$ cat src/rtl/vend_pkg.sv
// Shared types and defaults for the vending order initiator.
package vend_pkg;

  localparam int unsigned MONEY_W    = 4;
  localparam int unsigned MAX_CREDIT = 15;
  localparam int unsigned CODE_W     = 2;
  localparam int unsigned COUNT_W    = 3;

  typedef enum logic [1:0] {
    IDLE     = 2'd0,
    REQ      = 2'd1,
    DISPENSE = 2'd2
  } vend_state_t;

endpackage

$ cat src/rtl/vend_change_counter.sv
// Loadable change down-counter: one pulse per unit while non-zero.
module vend_change_counter #(
  parameter int unsigned MONEY_W = 4
) (
  input  logic               clk,
  input  logic               rst_n,
  input  logic               load,
  input  logic [MONEY_W-1:0] load_val,
  output logic               busy,
  output logic               last,
  output logic               pulse
);

  logic [MONEY_W-1:0] cnt_q, cnt_d;
  logic               pulse_q, pulse_d;

  // Next count: load wins, otherwise decrement towards zero.
  always_comb begin
    cnt_d = cnt_q;
    if (load) begin
      cnt_d = load_val;
    end else if (cnt_q != '0) begin
      cnt_d = cnt_q - MONEY_W'(1);
    end
    pulse_d = (cnt_d != '0);
  end

  // Counter and registered pulse; reset drops any unpaid units.
  always_ff @(posedge clk or negedge rst_n) begin
    if (!rst_n) begin
      cnt_q   <= '0;
      pulse_q <= 1'b0;
    end else begin
      cnt_q   <= cnt_d;
      pulse_q <= pulse_d;
    end
  end

  assign busy  = (cnt_q != '0);
  assign last  = (cnt_q == MONEY_W'(1));
  assign pulse = pulse_q;

endmodule

$ cat src/rtl/vend_order_initiator.sv
// Credit accumulation, purchase request sequencing and change payout
// in front of the combinational vendingmachine evaluator.
module vend_order_initiator #(
  parameter int unsigned MONEY_W    = vend_pkg::MONEY_W,
  parameter int unsigned MAX_CREDIT = vend_pkg::MAX_CREDIT
) (
  input  logic                         clk,
  input  logic                         rst_n,
  input  logic                         coin_valid,
  input  logic [MONEY_W-1:0]           coin_value,
  input  logic                         sel_valid,
  input  logic [vend_pkg::CODE_W-1:0]  sel_code,
  input  logic [vend_pkg::COUNT_W-1:0] sel_count,
  input  logic                         cancel,
  output logic [vend_pkg::CODE_W-1:0]  code,
  output logic [vend_pkg::COUNT_W-1:0] count,
  output logic [MONEY_W-1:0]           money,
  input  logic                         posibility,
  input  logic [MONEY_W-1:0]           remaining,
  output logic                         vend_ok,
  output logic                         vend_fail,
  output logic                         coin_reject,
  output logic                         change_pulse,
  output logic [MONEY_W-1:0]           credit,
  output logic                         busy
);

  import vend_pkg::*;

  localparam logic [MONEY_W:0] MAX_SUM = (MONEY_W+1)'(MAX_CREDIT);

  vend_state_t          state_q;
  logic [MONEY_W-1:0]   credit_q;
  logic [CODE_W-1:0]    code_q;
  logic [COUNT_W-1:0]   count_q;
  logic                 vend_ok_q, vend_fail_q, coin_reject_q;

  logic [MONEY_W:0]     coin_sum;
  logic                 coin_fits;
  logic [MONEY_W-1:0]   req_change;
  logic                 cnt_load;
  logic [MONEY_W-1:0]   cnt_load_val;
  logic                 cnt_busy, cnt_last, cnt_pulse;

  // Coin sum at one extra bit, change clamp and counter load decode.
  always_comb begin
    coin_sum     = {1'b0, credit_q} + {1'b0, coin_value};
    coin_fits    = (coin_sum <= MAX_SUM);
    req_change   = (remaining < credit_q) ? remaining : credit_q;
    cnt_load     = 1'b0;
    cnt_load_val = '0;
    unique case (state_q)
      IDLE: begin
        if (cancel && (credit_q != '0)) begin
          cnt_load     = 1'b1;
          cnt_load_val = credit_q;
        end
      end
      REQ: begin
        if (posibility && (req_change != '0)) begin
          cnt_load     = 1'b1;
          cnt_load_val = req_change;
        end
      end
      default: ;
    endcase
  end

  // Main FSM with registered credit, request fields and status pulses.
  always_ff @(posedge clk or negedge rst_n) begin
    if (!rst_n) begin
      state_q       <= IDLE;
      credit_q      <= '0;
      code_q        <= '0;
      count_q       <= '0;
      vend_ok_q     <= 1'b0;
      vend_fail_q   <= 1'b0;
      coin_reject_q <= 1'b0;
    end else begin
      vend_ok_q     <= 1'b0;
      vend_fail_q   <= 1'b0;
      coin_reject_q <= 1'b0;
      unique case (state_q)
        IDLE: begin
          // cancel > selection > coin; a coin losing arbitration is rejected
          if (cancel) begin
            coin_reject_q <= coin_valid;
            if (credit_q != '0) begin
              credit_q <= '0;
              state_q  <= DISPENSE;
            end
          end else if (sel_valid) begin
            coin_reject_q <= coin_valid;
            if (sel_count != '0) begin
              code_q  <= sel_code;
              count_q <= sel_count;
              state_q <= REQ;
            end else begin
              vend_fail_q <= 1'b1;
            end
          end else if (coin_valid) begin
            if (coin_fits) begin
              credit_q <= coin_sum[MONEY_W-1:0];
            end else begin
              coin_reject_q <= 1'b1;
            end
          end
        end
        REQ: begin
          coin_reject_q <= coin_valid;
          if (posibility) begin
            vend_ok_q <= 1'b1;
            credit_q  <= '0;
            state_q   <= (req_change != '0) ? DISPENSE : IDLE;
          end else begin
            vend_fail_q <= 1'b1;
            state_q     <= IDLE;
          end
        end
        DISPENSE: begin
          coin_reject_q <= coin_valid;
          if (cnt_last) begin
            state_q <= IDLE;
          end
        end
        default: state_q <= IDLE;
      endcase
    end
  end

  vend_change_counter #(
    .MONEY_W (MONEY_W)
  ) u_change (
    .clk      (clk),
    .rst_n    (rst_n),
    .load     (cnt_load),
    .load_val (cnt_load_val),
    .busy     (cnt_busy),
    .last     (cnt_last),
    .pulse    (cnt_pulse)
  );

  assign code         = code_q;
  assign count        = count_q;
  assign money        = credit_q;
  assign credit       = credit_q;
  assign vend_ok      = vend_ok_q;
  assign vend_fail    = vend_fail_q;
  assign coin_reject  = coin_reject_q;
  assign change_pulse = cnt_pulse;
  assign busy         = (state_q != IDLE);

  // Counter activity is implied by the DISPENSE state.
  logic unused_cnt_busy;
  assign unused_cnt_busy = cnt_busy;

endmodule
$ cat config.mk
export PLATFORM = asap7
export DESIGN_NAME = vend_order_initiator
export DESIGN_NICKNAME = d
export VERILOG_FILES = /design/src/rtl/vend_pkg.sv /design/src/rtl/vend_change_counter.sv /design/src/rtl/vend_order_initiator.sv
export SDC_FILE = /design/constraint.sdc
export NUM_CORES = 1
export LEC_CHECK = 0
export BUFFER_PORTS_ARGS = -buffer_cell BUFx2_ASAP7_75t_R
export CAP_MARGIN = 0
export CORE_MARGIN = 1
export CORE_UTILIZATION = 40
export CORNER = BC
export CTS_BUF_LIST = BUFx2_ASAP7_75t_R
export DETAILED_ROUTE_END_ITERATION = 10
export PLACE_DENSITY = 0.74
export SLEW_MARGIN = 20
export SYNTH_ARGS = -nofsm -noshare
export SYNTH_HDL_FRONTEND = slang
export SYNTH_SLANG_ARGS = --single-unit
$ cat constraint.sdc
# times in ps, capacitances in fF
create_clock -name clk -period 203 [get_ports clk]
set_input_delay 20.3 -clock clk [delete_from_list [all_inputs] [get_ports clk]]
set_output_delay 20.3 -clock clk [all_outputs]
set_load 0.5 [all_outputs]
### Word level (Yosys, flattened, before mapping)

Index checks and enable logic that the tools add are counted.

| storage, ports and cells | value |
|---|---|
| input bits | 19 |
| output and inout port bits | 18 |
| word-level logic and storage cells | 75 |
| bits in registers | 19 |

| operators by class | value |
|---|---|
| magnitude comparators | 2 |
| $add $sub $neg | 2 |
| bitwise operators | 1 |
| reductions and logical operators | 14 |
| multiplexer cells | 36 |
| equal/unequal tests | 11 |

Operators by type and width:

| kind | count |
|---|---|
| 4-bit 2-to-1 mux | 11 |
| 3-bit != test, second input constant | 6 |
| 4-bit one-hot mux with 2 select lines | 2 |
| 4-bit nonzero test | 4 |
| 2-bit 2-to-1 mux | 7 |
| 1-bit 2-to-1 mux | 12 |
| 4-bit AND reduction | 2 |
| 1-bit one-hot mux with 2 select lines | 3 |
| 2-bit one-hot mux with 3 select lines | 1 |
| 6-bit AND reduction | 1 |
| 4-bit by 4-bit adder with 5-bit output | 1 |
| 5-bit by 4-bit less-or-equal comparator with 1-bit output, second input constant | 1 |
| 4-bit by 1-bit == test with 1-bit output, second input constant | 1 |
| 4-bit < comparator | 1 |
| 2-bit != test, second input constant | 2 |
| 2-bit nonzero test | 2 |
| 4-bit by 1-bit subtractor with 4-bit output, second input constant | 1 |
| 3-bit nonzero test | 1 |
| 2-bit by 1-bit == test with 1-bit output, second input constant | 1 |
| 2-bit == test, second input constant | 1 |
| 1-bit logical AND | 2 |
| 2-bit zero test | 1 |
| 2-bit OR reduction | 1 |
| 1-bit NOT | 1 |

### Depth between registers and ports, before layout

Gate-level depths: netlist of run 1.

| depth | value |
|---|---|
| depth in word-level cells | 8 |
| depth in mapped cells | 9 |
| mapped depth without buffers | 8 |

### Hierarchy

Synthesis of run 1 repeated with hierarchy kept, for this count alone.

| unflattened totals | value |
|---|---|
| cells, all modules | 156 |
| area total of the unflattened synthesis | 20.237 sq um |

Modules (own cells, without submodules):

| module | times used | sequential area each (sq um) | cells each | area each (sq um) |
|---|---|---|---|---|
| vend_order_initiator | 1 | 5.307 | 127 | 16.125 |
| vend_change_counter | 1 | 1.895 | 29 | 4.112 |

### Worst setup path after synthesis of run 1

No wires, ideal clock.

| timing path | value |
|---|---|
| path type | register to register |
| start point | register credit_q[3], in the netlist credit[3] |
| end point | register u_change.pulse_q, in the netlist u_change.pulse |
| path slack | -13.0 ps |
| clock period less this slack | 216.0 ps |
| cell stages (with the launch flop) | 9 |
| arrival time | 210.0 ps |
| path buffers | 2 |
| library setup time | 6.0 ps |
| data required time | 197.0 ps |
| path through | DFFASRHQNx1 BUFx6f XNOR2x1 OR3x1 OA211x2 OR3x1 AO32x1 BUFx3 OR4x1 |

| on the way | value |
|---|---|
| longest elaborated chain between the ends | 8 |
| elaborated cells between the ends (all ways) | 14 |
| those cells by class | 1 x order compare; 8 x mux; 5 x reduce/logical |

RTL lines:

| item | line | source |
|---|---|---|
| start, declared | vend_order_initiator.sv:33 | `logic [MONEY_W-1:0] credit_q;` |
| start signal, assigned | vend_order_initiator.sv:103 | `credit_q <= coin_sum[MONEY_W-1:0];` |
| 4-bit < comparator | vend_order_initiator.sv:49 | `req_change = (remaining < credit_q) ? remaining : credit_q;` |
| 4-bit 2-to-1 mux | vend_order_initiator.sv:49 |  |
| 4-bit nonzero test | vend_order_initiator.sv:60 | `if (posibility && (req_change != '0)) begin` |
| 1-bit logical AND | vend_order_initiator.sv:60 |  |
| 4-bit 2-to-1 mux / 1-bit 2-to-1 mux (equally long branches) | vend_order_initiator.sv:60 |  |
| 4-bit one-hot mux with 2 select lines / 1-bit one-hot mux with 2 select lines (equally long branches) | vend_order_initiator.sv:52 | `unique case (state_q)` |
| 4-bit 2-to-1 mux * | vend_change_counter.sv:20 | `if (load) begin` |
| via u_change.cnt_d[3] | vend_change_counter.sv:14 | `logic [MONEY_W-1:0] cnt_q, cnt_d;` |
| 4-bit nonzero test * | vend_change_counter.sv:25 | `pulse_d = (cnt_d != '0);` |
| via u_change.pulse_d | vend_change_counter.sv:15 | `logic pulse_q, pulse_d;` |
| end signal, assigned | vend_change_counter.sv:35 | `pulse_q <= pulse_d;` |
| end, declared | vend_change_counter.sv:15 |  |

The timed path passes the listed nets; every way through them passes the cells marked *.
A chain may end at the register's enable or synchronous reset.

### Worst setup path after layout of run 1

Ends and elaborated chain as after synthesis.

==> impl_results.rst, run 1 <==
.. list-table::
   :header-rows: 1

   * - Metric
     - Value
   * - Worst Min Path Start
     - coin_value[0]
   * - Longest Clk Path Bufs
     - 2
   * - Switch Pwr
     - 0.000335 W
   * - Setup skew after layout
     - 4.53 ps
   * - Fillers
     - 270
   * - Root Driver
     - BUFx2
   * - Height of the chip
     - 8.98 microns
   * - Maximum number of pins on one net before global-route repair
     - 16
   * - H-tree depth
     - 1
   * - Share of async-settable or async-resettable flops after synthesis
     - 1.00
   * - Worst flop-to-flop path startpoint
     - credit[3]$_DFFE_PN0P_
   * - Total placed cells including tap cells
     - 264
   * - GP Congestion
     - 0.504
   * - Cell area power density
     - 33500 nW/um^2
   * - Synthesized cell area
     - 19.5 sq um
   * - Hold path cells
     - 3
   * - Worst-case headroom to the max-slew limit
     - 0.828
   * - Post-synthesis register bit count
     - 19
   * - Most instantiated flip-flop cell in the synthesis netlist
     - DFFASRHQNx1
   * - Post-synth top cells
     - INVx1, DFFASRHQNx1, NAND2x1, OA21x2, AO21x1
   * - Number of global-route vias before repair
     - 1503
   * - M2 WL
     - 140 microns
   * - Overflow left after global routing
     - 0
   * - Startpoint type of the worst setup path
     - flip-flop
   * - Wire length of the first global-routing pass
     - 639 microns
   * - Final worst setup slack
     - -8.92 ps
   * - Number of non-filler instances in the completed layout
     - 279
   * - Finished Core Util
     - 0.563
   * - Total Die Area
     - 80.7 sq um
   * - WL M3
     - 172 microns
   * - Register Area
     - 7.20 sq um
   * - Most frequent cell after synthesis
     - INVx1
   * - Number of failing setup endpoints in the final timing report
     - 5
   * - Net count reported at finish
     - 250
   * - Wire length reported by the detailed router
     - 386 microns
   * - Reg2reg path depth
     - 6
   * - Number of placement rows
     - 25
   * - Number of hold-slack violations in the final timing report
     - 0
   * - Part of the total power dissipated in combinational logic
     - 0.653
   * - Core area
     - 46.7 sq um
   * - Crit path kind
     - flip-flop to flip-flop
   * - Number of distinct library cells after synthesis
     - 34
   * - Number of DRC markers in iteration 0
     - 27
   * - DRC viols
     - 0
   * - P&R area growth vs syn
     - 34.8%
   * - WL M4
     - 45 microns
   * - Horizontal extent of the die
     - 8.98 microns
   * - Arrival time of the worst setup path
     - 241 ps
   * - Critical path capture point type
     - flip-flop
   * - Count of inserted antenna diode cells
     - 0
   * - Clock slew at reported path FFs
     - 26 ps
   * - Biggest fanout along the worst timing path
     - 5
   * - RSZ-0062 raised after global routing
     - true
   * - Class of the tightest hold or removal check
     - input port to flip-flop
   * - Critical path data required time
     - 232 ps
   * - Placed Area
     - 25.1 sq um
   * - Detail Route Antenna Nets
     - 0
   * - Clk Latency, worst-skew pair
     - 35 ps
   * - Worst Hold Slack
     - 1.58 ps
   * - Routed via count
     - 1571
   * - Total of buffers placed on input and output ports
     - 36
   * - Shortest clock period the worst path allows after layout
     - 212 ps
   * - Fraction of layout cells with a size suffix above 1
     - 0.459
   * - Worst Hold Endpoint
     - credit[0]$_DFFE_PN0P_
   * - Fmax
     - 4.72 GHz
   * - DP HPWL
     - 324 microns
   * - DRT Pass-1 Iters
     - 2
   * - Leak Pwr
     - 14.1 nW
   * - Number of maximum-capacitance constraint violations
     - 0
   * - Worst R2R Setup Slack
     - -9 ps
   * - I/O pin total
     - 37
   * - Violated checks
     - setup timing
   * - Post-route cell area
     - 26.3 sq um
   * - Mean area per synthesized cell
     - 0.128 sq um
   * - Maximum ir drop on the vdd rail
     - 0.00532 V
   * - Vias per Instance
     - 5.63
   * - Worst r2r dst
     - u_change.pulse$_DFF_PN0_
   * - Initial core utilization
     - 0.418
   * - Number of buffers added by the clock tree synthesis step
     - 3
   * - Int Power
     - 0.000547 W
   * - Synth area leader
     - DFFASRHQNx1
   * - Cells taking the most area after synthesis
     - DFFASRHQNx1, INVx1, OA21x2
   * - Share of the synthesized area in the top cell type
     - 0.369
   * - Clock tree sinks
     - 19
   * - Post-synthesis instance total
     - 152
   * - Number of warnings printed during yosys synthesis
     - 1
   * - Clk network pwr share
     - 0.075
   * - Part of the power in registers
     - 0.273
   * - Pin slew with the least headroom to its limit
     - 55.1 ps
   * - Net Sw Frac
     - 0.380
   * - Sequential element share of the synthesized area
     - 0.369
   * - Total area of multi-input combinational cells
     - 9.94 sq um
   * - Global router's overall resource usage
     - 0.0639
   * - Final Max Tran Viols
     - 0
   * - CTS tree
     - built
   * - Crit path from
     - credit[3]$_DFFE_PN0P_
   * - Part of the cycle the worst path needs
     - 1.04
   * - Routed wire length per instance
     - 1.38 microns
   * - Outcome
     - complete, but fails checks
==> cell type report <==
cell class / instances / area share
Multi-Input combinational cell: 90 / 0.378
Sequential cell: 19 / 0.274
Timing Repair Buffer: 66 / 0.199
Tap cell: 50 / 0.0555
Inverter: 31 / 0.0516
Tie cell: 19 / 0.0316
Clock buffer: 3 / 0.00832
Clock inverter: 1 / 0.00222
==> cell usage in the layout (no fill, tap or decap), types with 4 or more instances in the layout <==
| cell | count |
|---|---|
| DFFASRHQNx1 | 19 |
| OR3x1 | 4 |
| INVx1 | 31 |
| BUFx3 | 23 |
| AO21x1 | 8 |
| NAND2x1 | 10 |
| OA211x2 | 7 |
| AND3x1 | 7 |
| AND2x2 | 6 |
| TIEHIx1 | 19 |
| OA21x2 | 10 |
| BUFx2 | 45 |
==> worst max-delay path by stage <==
| stage | to | slack (ps) | cells after the start |
|---|---|---|---|
| floorplan | u_change.pulse$_DFF_PN0_ | -10 | 8 |
| global placement | u_change.pulse$_DFF_PN0_ | -5 | 6 |
| detailed placement | u_change.pulse$_DFF_PN0_ | -8 | 6 |
| CTS | u_change.pulse$_DFF_PN0_ | -10 | 6 |
| global route | u_change.pulse$_DFF_PN0_ | -14 | 6 |
| finish | u_change.pulse$_DFF_PN0_ | -9 | 6 |
==> timing repair <==
| action | CTS | global route |
|---|---|---|
| hold buffers | 6 | 0 |
| setup endpoints to repair | 6 | 6 |
| resized for setup | 0 | 1 |
| setup buffers | 3 | 2 |
| pin swaps | 2 | 3 |
| hold endpoints to repair | 22 | 0 |
==> stage by stage <==
step                setup WS, ps  total power (W)  TNS (ps)
finish                     -8.92         0.000882     -13.5
global route               -14.2         0.000918     -55.0
CTS                        -10.1         0.000881     -13.5
detailed placement         -7.51         0.000801     -12.1
global placement           -5.13         0.000797     -7.43
floorplan                  -10.1         0.000643     -36.0
==> kinds of logic after synthesis <==
logic type / synth area share
and+or+nand+nor: 0.200
buffers and inverters: 0.120
DFF: 0.369
adders and majority gates: 0.0172
xor gates and xnor gates: 0.0344
AOI/OAI and AO/OA: 0.257
other: 0.00224
==> flip-flops by register name, indices dropped and copies added (netlist names) <==
register and flops:
credit 4, u_change.cnt_q 4, count 3, code 2, state_q 2, coin_reject 1, u_change.pulse 1, vend_fail 1
vend_ok 1
==> layer usage <==
| layer | global-route usage | vias to the layer above | part of all wire |
|---|---|---|---|
| M1 | - | 637 | - |
| M2 | 0.132 | 817 | 0.36 |
| M3 | 0.116 | 96 | 0.45 |
| M4 | 0.0262 | 21 | 0.12 |
| M5 | 0.0407 | 0 | 0.070 |
| M6 | 0 | 0 | 0 |
| M7 | 0 | - | 0 |
==> critical path, stage by stage, from the launching register on <==
cell	delay [ps]
DFFASRHQNx1	60
XNOR2x1	21
OR3x1	22
OA211x2	22
OR3x2	28
AO221x1	25
OR4x1	26
==> power by group through the flow <==
stage | Combinational [W] | Sequential, W | Clock (W)
after CTS | 0.000574 | 0.000241 | 0.0000671
final | 0.000576 | 0.000240 | 0.0000657
after detailed placement | 0.000555 | 0.000246 | 0
after global placement | 0.000552 | 0.000245 | 0
after global routing | 0.000603 | 0.000244 | 0.0000707
after floorplan | 0.000420 | 0.000222 | 0
No activity file was read; power rests on OpenSTA's default activity.
==> inputs of run 2 (changes only) <==
--- a/config.mk
+++ b/config.mk
@@ -12,7 +12,7 @@
 export CORNER = BC
 export CTS_BUF_LIST = BUFx2_ASAP7_75t_R
 export DETAILED_ROUTE_END_ITERATION = 10
-export PLACE_DENSITY = 0.74
+export PLACE_DENSITY = 0.72
 export SLEW_MARGIN = 20
 export SYNTH_ARGS = -nofsm -noshare
 export SYNTH_HDL_FRONTEND = slang
==> constraint.sdc (replaced) <==
# times in ps, capacitances in fF
create_clock -name clk -period 269 [get_ports clk]
set_input_delay 26.9 -clock clk [delete_from_list [all_inputs] [get_ports clk]]
set_output_delay 26.9 -clock clk [all_outputs]
set_load 0.5 [all_outputs]
==> impl_results.rst, run 2 (synthesis gave the netlist of run 1 again) <==
.. list-table::
   :header-rows: 1

   * - Metric
     - Value
   * - Worst R2R Setup Slack
     - 43 ps (+52 ps)
   * - Wire length reported by the detailed router
     - 373 microns (-3.4%)
   * - Number of failing setup endpoints in the final timing report
     - 0 (-5)
   * - Class of the tightest hold or removal check
     - input port to flip-flop
   * - DRC viols
     - 0 (unchanged)
   * - Global router's overall resource usage
     - 0.0608 (-0.00306)
   * - Top library cells by usage in the layout, fill and taps aside
     - BUFx2, INVx1, DFFASRHQNx1, TIEHIx1
   * - Clock tree sinks
     - 19 (unchanged)
   * - Detail Route Antenna Nets
     - 0 (unchanged)
   * - Worst-case headroom to the max-slew limit
     - 0.808 (-0.0202)
   * - Horizontal extent of the die
     - 8.98 microns (unchanged)
   * - CTS tree
     - built
   * - GR Layer Usage M4
     - 0.0168 (-0.00944)
   * - P&R area growth vs syn
     - 23.2%
   * - Number of non-filler instances in the completed layout
     - 253 (-9.3%)
   * - Shortest clock period the worst path allows after layout
     - 226 ps (+13.9 ps)
   * - Clock slew at reported path FFs
     - 27 ps (about the same)
   * - Fraction of M3 tracks used by global routing
     - 0.118 (+0.00161)
   * - I/O pin total
     - 37 (unchanged)
   * - Final Max Tran Viols
     - 0 (unchanged)
   * - Cell area power density
     - 24600 nW/um^2 (-27%)
   * - Leak Pwr
     - 11.6 nW (-18%)
   * - Number of DRC markers in iteration 0
     - 11 (-59%)
   * - Number of global-route vias before repair
     - 1390 (-7.5%)
   * - Number of buffers added by the clock tree synthesis step
     - 3 (unchanged)
   * - Worst r2r dst
     - u_change.pulse$_DFF_PN0_
   * - DRT Pass-1 Iters
     - 2 (unchanged)
   * - Routed wire length per instance
     - 1.47 microns (+6.6%)
   * - Wire length of the first global-routing pass
     - 600 microns (-6.1%)
   * - Total of buffers placed on input and output ports
     - 36 (unchanged)
   * - Critical path data required time
     - 303 ps (+70 ps)
   * - Crit path from
     - credit[2]$_DFFE_PN0P_
   * - Startpoint type of the worst setup path
     - flip-flop
   * - Height of the chip
     - 8.98 microns (unchanged)
   * - Setup skew after layout
     - 3.20 ps (-1.33 ps)
   * - Buffer count from post-CTS setup fixing
     - 0 (-3)
   * - Maximum number of pins on one net before global-route repair
     - 20 (+4)
   * - Maximum ir drop on the vdd rail
     - 0.00374 V (-30%)
   * - RSZ-0062 raised after global routing
     - false
   * - Reg2reg path depth
     - 6 (unchanged)
   * - Net count reported at finish
     - 224 (-10%)
   * - Clk Latency, worst-skew pair
     - 35 ps (about the same)
   * - Routed via count
     - 1460 (-7.1%)
   * - Count of inserted antenna diode cells
     - 0 (unchanged)
   * - Initial core utilization
     - 0.418 (unchanged)
   * - Fmax
     - 4.43 GHz (-6.2%)
   * - GP Congestion
     - 0.497 (-1.4%)
   * - Number of placement rows
     - 25 (unchanged)
   * - M2 Track Usage GR
     - 0.122 (-0.00970)
   * - Fraction of layout cells with a size suffix above 1
     - 0.384 (-0.0743)
   * - Vias per Instance
     - 5.77 (+2.5%)
   * - Overflow left after global routing
     - 0 (unchanged)
   * - Critical path capture point type
     - flip-flop
   * - Arrival time of the worst setup path
     - 259 ps (+18 ps)
   * - Pin slew with the least headroom to its limit
     - 61.5 ps (+6.47 ps)
   * - Biggest fanout along the worst timing path
     - 8 (+3)
   * - Worst flop-to-flop path startpoint
     - credit[2]$_DFFE_PN0P_
   * - Worst setup path endpoint
     - u_change.pulse$_DFF_PN0_
   * - Total Die Area
     - 80.7 sq um (unchanged)
   * - Fillers
     - 272 (+0.74%)
   * - Number of maximum-capacitance constraint violations
     - 0 (unchanged)
   * - Part of the cycle the worst path needs
     - 0.840 (-0.204)
   * - Outcome
     - finished clean
   * - Total placed cells including tap cells
     - 247 (-6.4%)
   * - Sum of negative setup slack
     - 0 ps (+13.5 ps)
   * - Most common cell after layout, fill and taps aside
     - BUFx2
   * - Most Used Layer, Global Route
     - M2
   * - DP HPWL
     - 311 microns (-4.1%)
   * - Core area
     - 46.7 sq um (unchanged)
   * - Longest Clk Path Bufs
     - 2 (unchanged)
   * - Crit path kind
     - flip-flop to flip-flop
   * - Number of hold-slack violations in the final timing report
     - 0 (unchanged)
   * - Root Driver
     - BUFx2
   * - H-tree depth
     - 1 (unchanged)
## run 2: cell count changes in the layout (fill, tap and decap cells not counted), sizes merged
cell  delta
BUF     -26
## run 2: report_power, final
group / internal (W) / switching (W) / total [W]
registers: 0.000147 / 0.0000468 / 0.000194
clock network: 0.0000177 / 0.0000368 / 0.0000545
logic: 0.000185 / 0.000158 / 0.000343
## run 2: metrics by stage
step                       util  hold WS, ps  power [W]  setup WS (ps)  area, sq um
after floorplan               -         10.0   0.000483           53.0         20.3
after global placement    0.505         35.4   0.000538           47.7         23.6
after detailed placement  0.505         35.5   0.000540           45.7         23.6
after CTS                 0.513        0.760   0.000593           43.8         24.0
after global routing      0.515        0.106   0.000614           38.9         24.0
final                     0.515         1.51   0.000591           43.1         24.0
## run 2: worst min path at each step
stage                startpoint                     to  slack (ps)  depth (start not counted)
floorplan                 rst_n    code[0]$_DFFE_PN0P_          10                          0
global placement          rst_n  credit[0]$_DFFE_PN0P_          35                          1
detailed placement        rst_n  credit[1]$_DFFE_PN0P_          36                          1
CTS                 sel_code[0]    code[0]$_DFFE_PN0P_         0.8                          2
global route        sel_code[1]    code[1]$_DFFE_PN0P_         0.1                          2
finish              sel_code[1]    code[1]$_DFFE_PN0P_           2                          2
## run 2: final cells by class
class / instances / area (sq um) / area share
Inverter: 31 / 1.36 / 0.0564
Timing Repair Buffer: 40 / 2.95 / 0.123
Tie cell: 19 / 0.831 / 0.0346
Clock inverter: 1 / 0.0875 / 0.00364
Sequential cell: 19 / 7.20 / 0.300
Tap cell: 50 / 1.46 / 0.0607
Multi-Input combinational cell: 90 / 9.93 / 0.413
Clock buffer: 3 / 0.219 / 0.00910
## run 2: metal layers
metal	up-vias	routed length (microns)
M2	771	138
M4	26	32
M1	584	-
M3	79	173
M7	-	0
M5	0	29
M6	0	0
## run 2: timing repair
item | in CTS | in global routing
hold endpoints to repair | 19 | 1
hold buffers | 1 | 1
resized for setup | 0 | 0
## run 2: worst max-delay path: stages, from the launching register on
cell and delay, ps:
DFFASRHQNx1 68, XNOR2x1 23, OR3x1 27, OA211x2 24
OR3x1 28, AO221x1 27, OR4x1 26
==> inputs of run 3 (changes only) <==
--- a/config.mk
+++ b/config.mk
@@ -5,6 +5,7 @@
 export SDC_FILE = /design/constraint.sdc
 export NUM_CORES = 1
 export LEC_CHECK = 0
+export ABC_AREA = 1
 export BUFFER_PORTS_ARGS = -buffer_cell BUFx2_ASAP7_75t_R
 export CAP_MARGIN = 0
 export CORE_MARGIN = 1
@@ -12,7 +13,7 @@
 export CORNER = BC
 export CTS_BUF_LIST = BUFx2_ASAP7_75t_R
 export DETAILED_ROUTE_END_ITERATION = 10
-export PLACE_DENSITY = 0.72
+export PLACE_DENSITY = 0.71
 export SLEW_MARGIN = 20
 export SYNTH_ARGS = -nofsm -noshare
 export SYNTH_HDL_FRONTEND = slang
==> constraint.sdc (replaced) <==
# times in ps, capacitances in fF
create_clock -name clk -period 220 [get_ports clk]
set_input_delay 22 -clock clk [delete_from_list [all_inputs] [get_ports clk]]
set_output_delay 22 -clock clk [all_outputs]
set_load 0.5 [all_outputs]
==> impl_results.rst, run 3 <==
.. list-table::
   :header-rows: 1

   * - Metric
     - Value
   * - Horizontal extent of the die
     - 9.12 microns (+1.5%)
   * - Post-synthesis register bit count
     - 19 (unchanged)
   * - Pin slew with the least headroom to its limit
     - 61.0 ps (-0.491 ps)
   * - Number of placement rows
     - 26 (+4.0%)
   * - Total placed cells including tap cells
     - 267 (+8.1%)
   * - Share of the synthesized area in the top cell type
     - 0.355 (-0.0138)
   * - Sequential element share of the synthesized area
     - 0.355 (-0.0138)
   * - Synth area leader
     - DFFASRHQNx1
   * - P&R area growth vs syn
     - 28.6%
   * - Number of maximum-capacitance constraint violations
     - 0 (unchanged)
   * - Cell type group with the largest total delay on the critical path
     - compound AO/OA/AOI/OAI gates
   * - Cell area power density
     - 32300 nW/um^2 (+31%)
   * - Dominant combinational cell family by area after synthesis
     - simple AND/OR/NAND/NOR gates
   * - Share of the synthesized area in compound gates (AO/OA/AOI/OAI)
     - 0.195 (-0.0621)
   * - Clk Latency, worst-skew pair
     - 33 ps (-2 ps)
   * - Mean area per synthesized cell
     - 0.127 sq um (-1.3%)
   * - Clock slew at reported path FFs
     - 24 ps (-4 ps)
   * - Initial core utilization
     - 0.408 (-0.0100)
   * - Height of the chip
     - 9.12 microns (+1.5%)
   * - Detail Route Antenna Nets
     - 0 (unchanged)
   * - RSZ-0062 raised after global routing
     - true
   * - Vias per Instance
     - 5.38 (-6.8%)
   * - Worst R2R Setup Slack
     - -0.6 ps (-44 ps)
   * - Routed wire length per instance
     - 1.30 microns (-12%)
   * - Register Area
     - 7.20 sq um (unchanged)
   * - CTS tree
     - built
   * - H-tree depth
     - 1 (unchanged)
   * - Worst path slowest cell
     - DFFASRHQNx1
   * - Number of non-filler instances in the completed layout
     - 274 (+8.3%)
   * - Wire length reported by the detailed router
     - 357 microns (-4.3%)
   * - Most frequent cell after synthesis
     - INVx1
   * - Shortest clock period the worst path allows after layout
     - 221 ps (-5.23 ps)
   * - Number of DRC markers in iteration 0
     - 3 (-8)
   * - DRT Pass-1 Iters
     - 3 (+1)
   * - DRC viols
     - 0 (unchanged)
   * - Outcome
     - complete, but fails checks
   * - Cells taking the most area after synthesis
     - DFFASRHQNx1, INVx1, NAND2x1
   * - Overflow left after global routing
     - 0 (unchanged)
   * - Maximum ir drop on the vdd rail
     - 0.00546 V (+46%)
   * - Critical path cell sequence
     - FAx1 > MAJx2 > NAND2x1 > OA211x2 > AO21x2 > NAND2x2 > AOI21x1 > NOR2x1
   * - Worst flop-to-flop path startpoint
     - credit[1]$_DFFE_PN0P_
   * - Fraction of layout cells with a size suffix above 1
     - 0.401 (+0.0167)
   * - Total Power Consumption
     - 0.000842 W (+43%)
   * - Crit path kind
     - flip-flop to flip-flop
   * - Number of distinct library cells after synthesis
     - 30 (-12%)
   * - Synthesized cell area
     - 20.3 sq um (+3.9%)
   * - Crit path from
     - credit[1]$_DFFE_PN0P_
   * - Setup skew after layout
     - 2.36 ps (-0.837 ps)
   * - Fillers
     - 285 (+4.8%)
   * - Fraction of the mapped netlist area in simple logic gates
     - 0.264 (+0.0637)
   * - Finished Core Util
     - 0.525 (+0.00966)
   * - Total of buffers placed on input and output ports
     - 36 (unchanged)
   * - Critical path capture point type
     - flip-flop
   * - Number of warnings printed during yosys synthesis
     - 1 (unchanged)
   * - Slowest Stage Delay on Critical Path
     - 60 ps (-8 ps)
   * - Arrival time of the worst setup path
     - 244 ps (-15 ps)
   * - I/O pin total
     - 37 (unchanged)
   * - Class of the tightest hold or removal check
     - input port to asynchronous set/reset pin
   * - Final Max Tran Viols
     - 0 (unchanged)
   * - Routed via count
     - 1474 (+0.96%)
   * - Number of buffers added by the clock tree synthesis step
     - 3 (unchanged)
   * - Biggest fanout along the worst timing path
     - 6 (-2)
   * - Total Die Area
     - 83.1 sq um (+3.0%)
   * - Count of inserted antenna diode cells
     - 0 (unchanged)
   * - Post-placement worst setup slack
     - -2.81 ps (-48.5 ps)
   * - Number of hold-slack violations in the final timing report
     - 0 (unchanged)
   * - Share of async-settable or async-resettable flops after synthesis
     - 1.00 (unchanged)
   * - Most common cell after layout, fill and taps aside
     - BUFx2
   * - Longest Clk Path Bufs
     - 2 (unchanged)
   * - Maximum number of pins on one net before global-route repair
     - 20 (unchanged)
   * - Wire length of the first global-routing pass
     - 582 microns (-3.0%)
   * - Xor/xnor cell area share of the yosys netlist
     - 0.0489 (+0.0145)
   * - Critical path data required time
     - 243 ps (-59 ps)
   * - Net count reported at finish
     - 243 (+8.5%)
   * - Clock tree sinks
     - 19 (unchanged)
   * - Adder-cell share of the synthesized area
     - 0.0230 (+0.00583)
   * - Startpoint type of the worst setup path
     - flip-flop
   * - Part of the cycle the worst path needs
     - 1.00 (+0.163)
   * - GP Congestion
     - 0.491 (-1.1%)
   * - Core area
     - 49.7 sq um (+6.4%)
   * - Number of global-route vias before repair
     - 1421 (+2.2%)
   * - Global router's overall resource usage
     - 0.0565 (-0.00437)
   * - DP HPWL
     - 304 microns (-2.2%)
   * - Root Driver
     - BUFx2
   * - Most instantiated flip-flop cell in the synthesis netlist
     - DFFASRHQNx1
   * - Fmax
     - 4.53 GHz (+2.4%)
   * - Number of failing setup endpoints in the final timing report
     - 1 (+1)
   * - Top library cells by usage in the layout, fill and taps aside
     - BUFx2, INVx1, DFFASRHQNx1, TIEHIx1
   * - Leak Pwr
     - 13.8 nW (+18%)
   * - Post-synth top cells
     - INVx1, DFFASRHQNx1, NAND2x1, AO21x1, NOR2x1
   * - Post-synthesis instance total
     - 160 (+5.3%)
   * - Violated checks
     - setup timing
   * - Total area of multi-input combinational cells
     - 10.9 sq um (+9.7%)
   * - Worst-case headroom to the max-slew limit
     - 0.809 (+0.00154)
   * - Final worst setup slack
     - -0.628 ps (-43.8 ps)
   * - Crit path buffers/inverters
     - 0 (unchanged)
-- run 3: worst reg2reg max path: cells and delay by family, from the launching register on --
family | cells | stage delay (ps)
AO/OA/AOI/OAI | 3 | 62
adder cells (fa/ha/maj) | 2 | 57
flip-flops | 1 | 60
AND/OR/NAND/NOR | 3 | 33
-- run 3: per-stage QoR --
stage               area, sq um  hold slack, ps  TNS, ps
global route               26.1            3.09    -30.5
CTS                        26.0            3.88    -1.73
detailed placement         25.5            30.7    -3.47
global placement           25.5            30.6    -3.20
floorplan                  21.2            5.10    -37.8
finish                     26.1            4.46   -0.628
-- run 3: cell type report --
cell class	count	share of cell area
clock buffer	4	0.0112
sequential	19	0.276
tie	19	0.0319
timing repair buffer	47	0.142
inverter	34	0.0627
tap	52	0.0582
multi-input combinational	99	0.418
-- run 3: cell families (layout without fill, tap and decap cells) --
group	after synthesis	in the layout
and+or+nand+nor	53	53
xor gates and xnor gates	6	6
other	1	19
DFF	19	19
buffers and inverters	41	85
adders and majority gates	3	3
AOI/OAI and AO/OA	37	37
-- run 3: layer usage --
layer  up-vias  track usage  routed length [microns]
M1         599            -                        -
M2         779        0.118                      130
M3          69        0.114                      174
M4          27       0.0190                       26
M5           0       0.0242                       26
M6           0            0                        0
M7           -            0                        0
-- run 3: what timing repair did --
| item | CTS | global route |
|---|---|---|
| gates resized for setup | 0 | 1 |
| hold buffers | 1 | 0 |
| setup buffers | 1 | 1 |
| hold endpoints to repair | 19 | 0 |
| pin swaps | 2 | 0 |
| setup endpoints to repair | 4 | 5 |
| cloned | 0 | 0 |
-- run 3: final timing paths --
kind / end / cells past startpoint
min in group clk: vend_fail$_DFF_PN0_ / 3
worst max-delay path: credit[0]$_DFFE_PN0P_ / 8
worst max register to register: credit[0]$_DFFE_PN0P_ / 8
worst min-delay path: code[0]$_DFFE_PN0P_ / 2
max in group asynchronous: credit[3]$_DFFE_PN0P_ / 2
worst min register to register: count[1]$_DFFE_PN0P_ / 2
-- run 3: report_power, final --
group	internal [W]	total, W	leakage (nW)	switching [W]
clock	0.0000243	0.0000637	0.174	0.0000394
sequential	0.000185	0.000218	2.10	0.0000326
combinational	0.000271	0.000560	11.5	0.000289
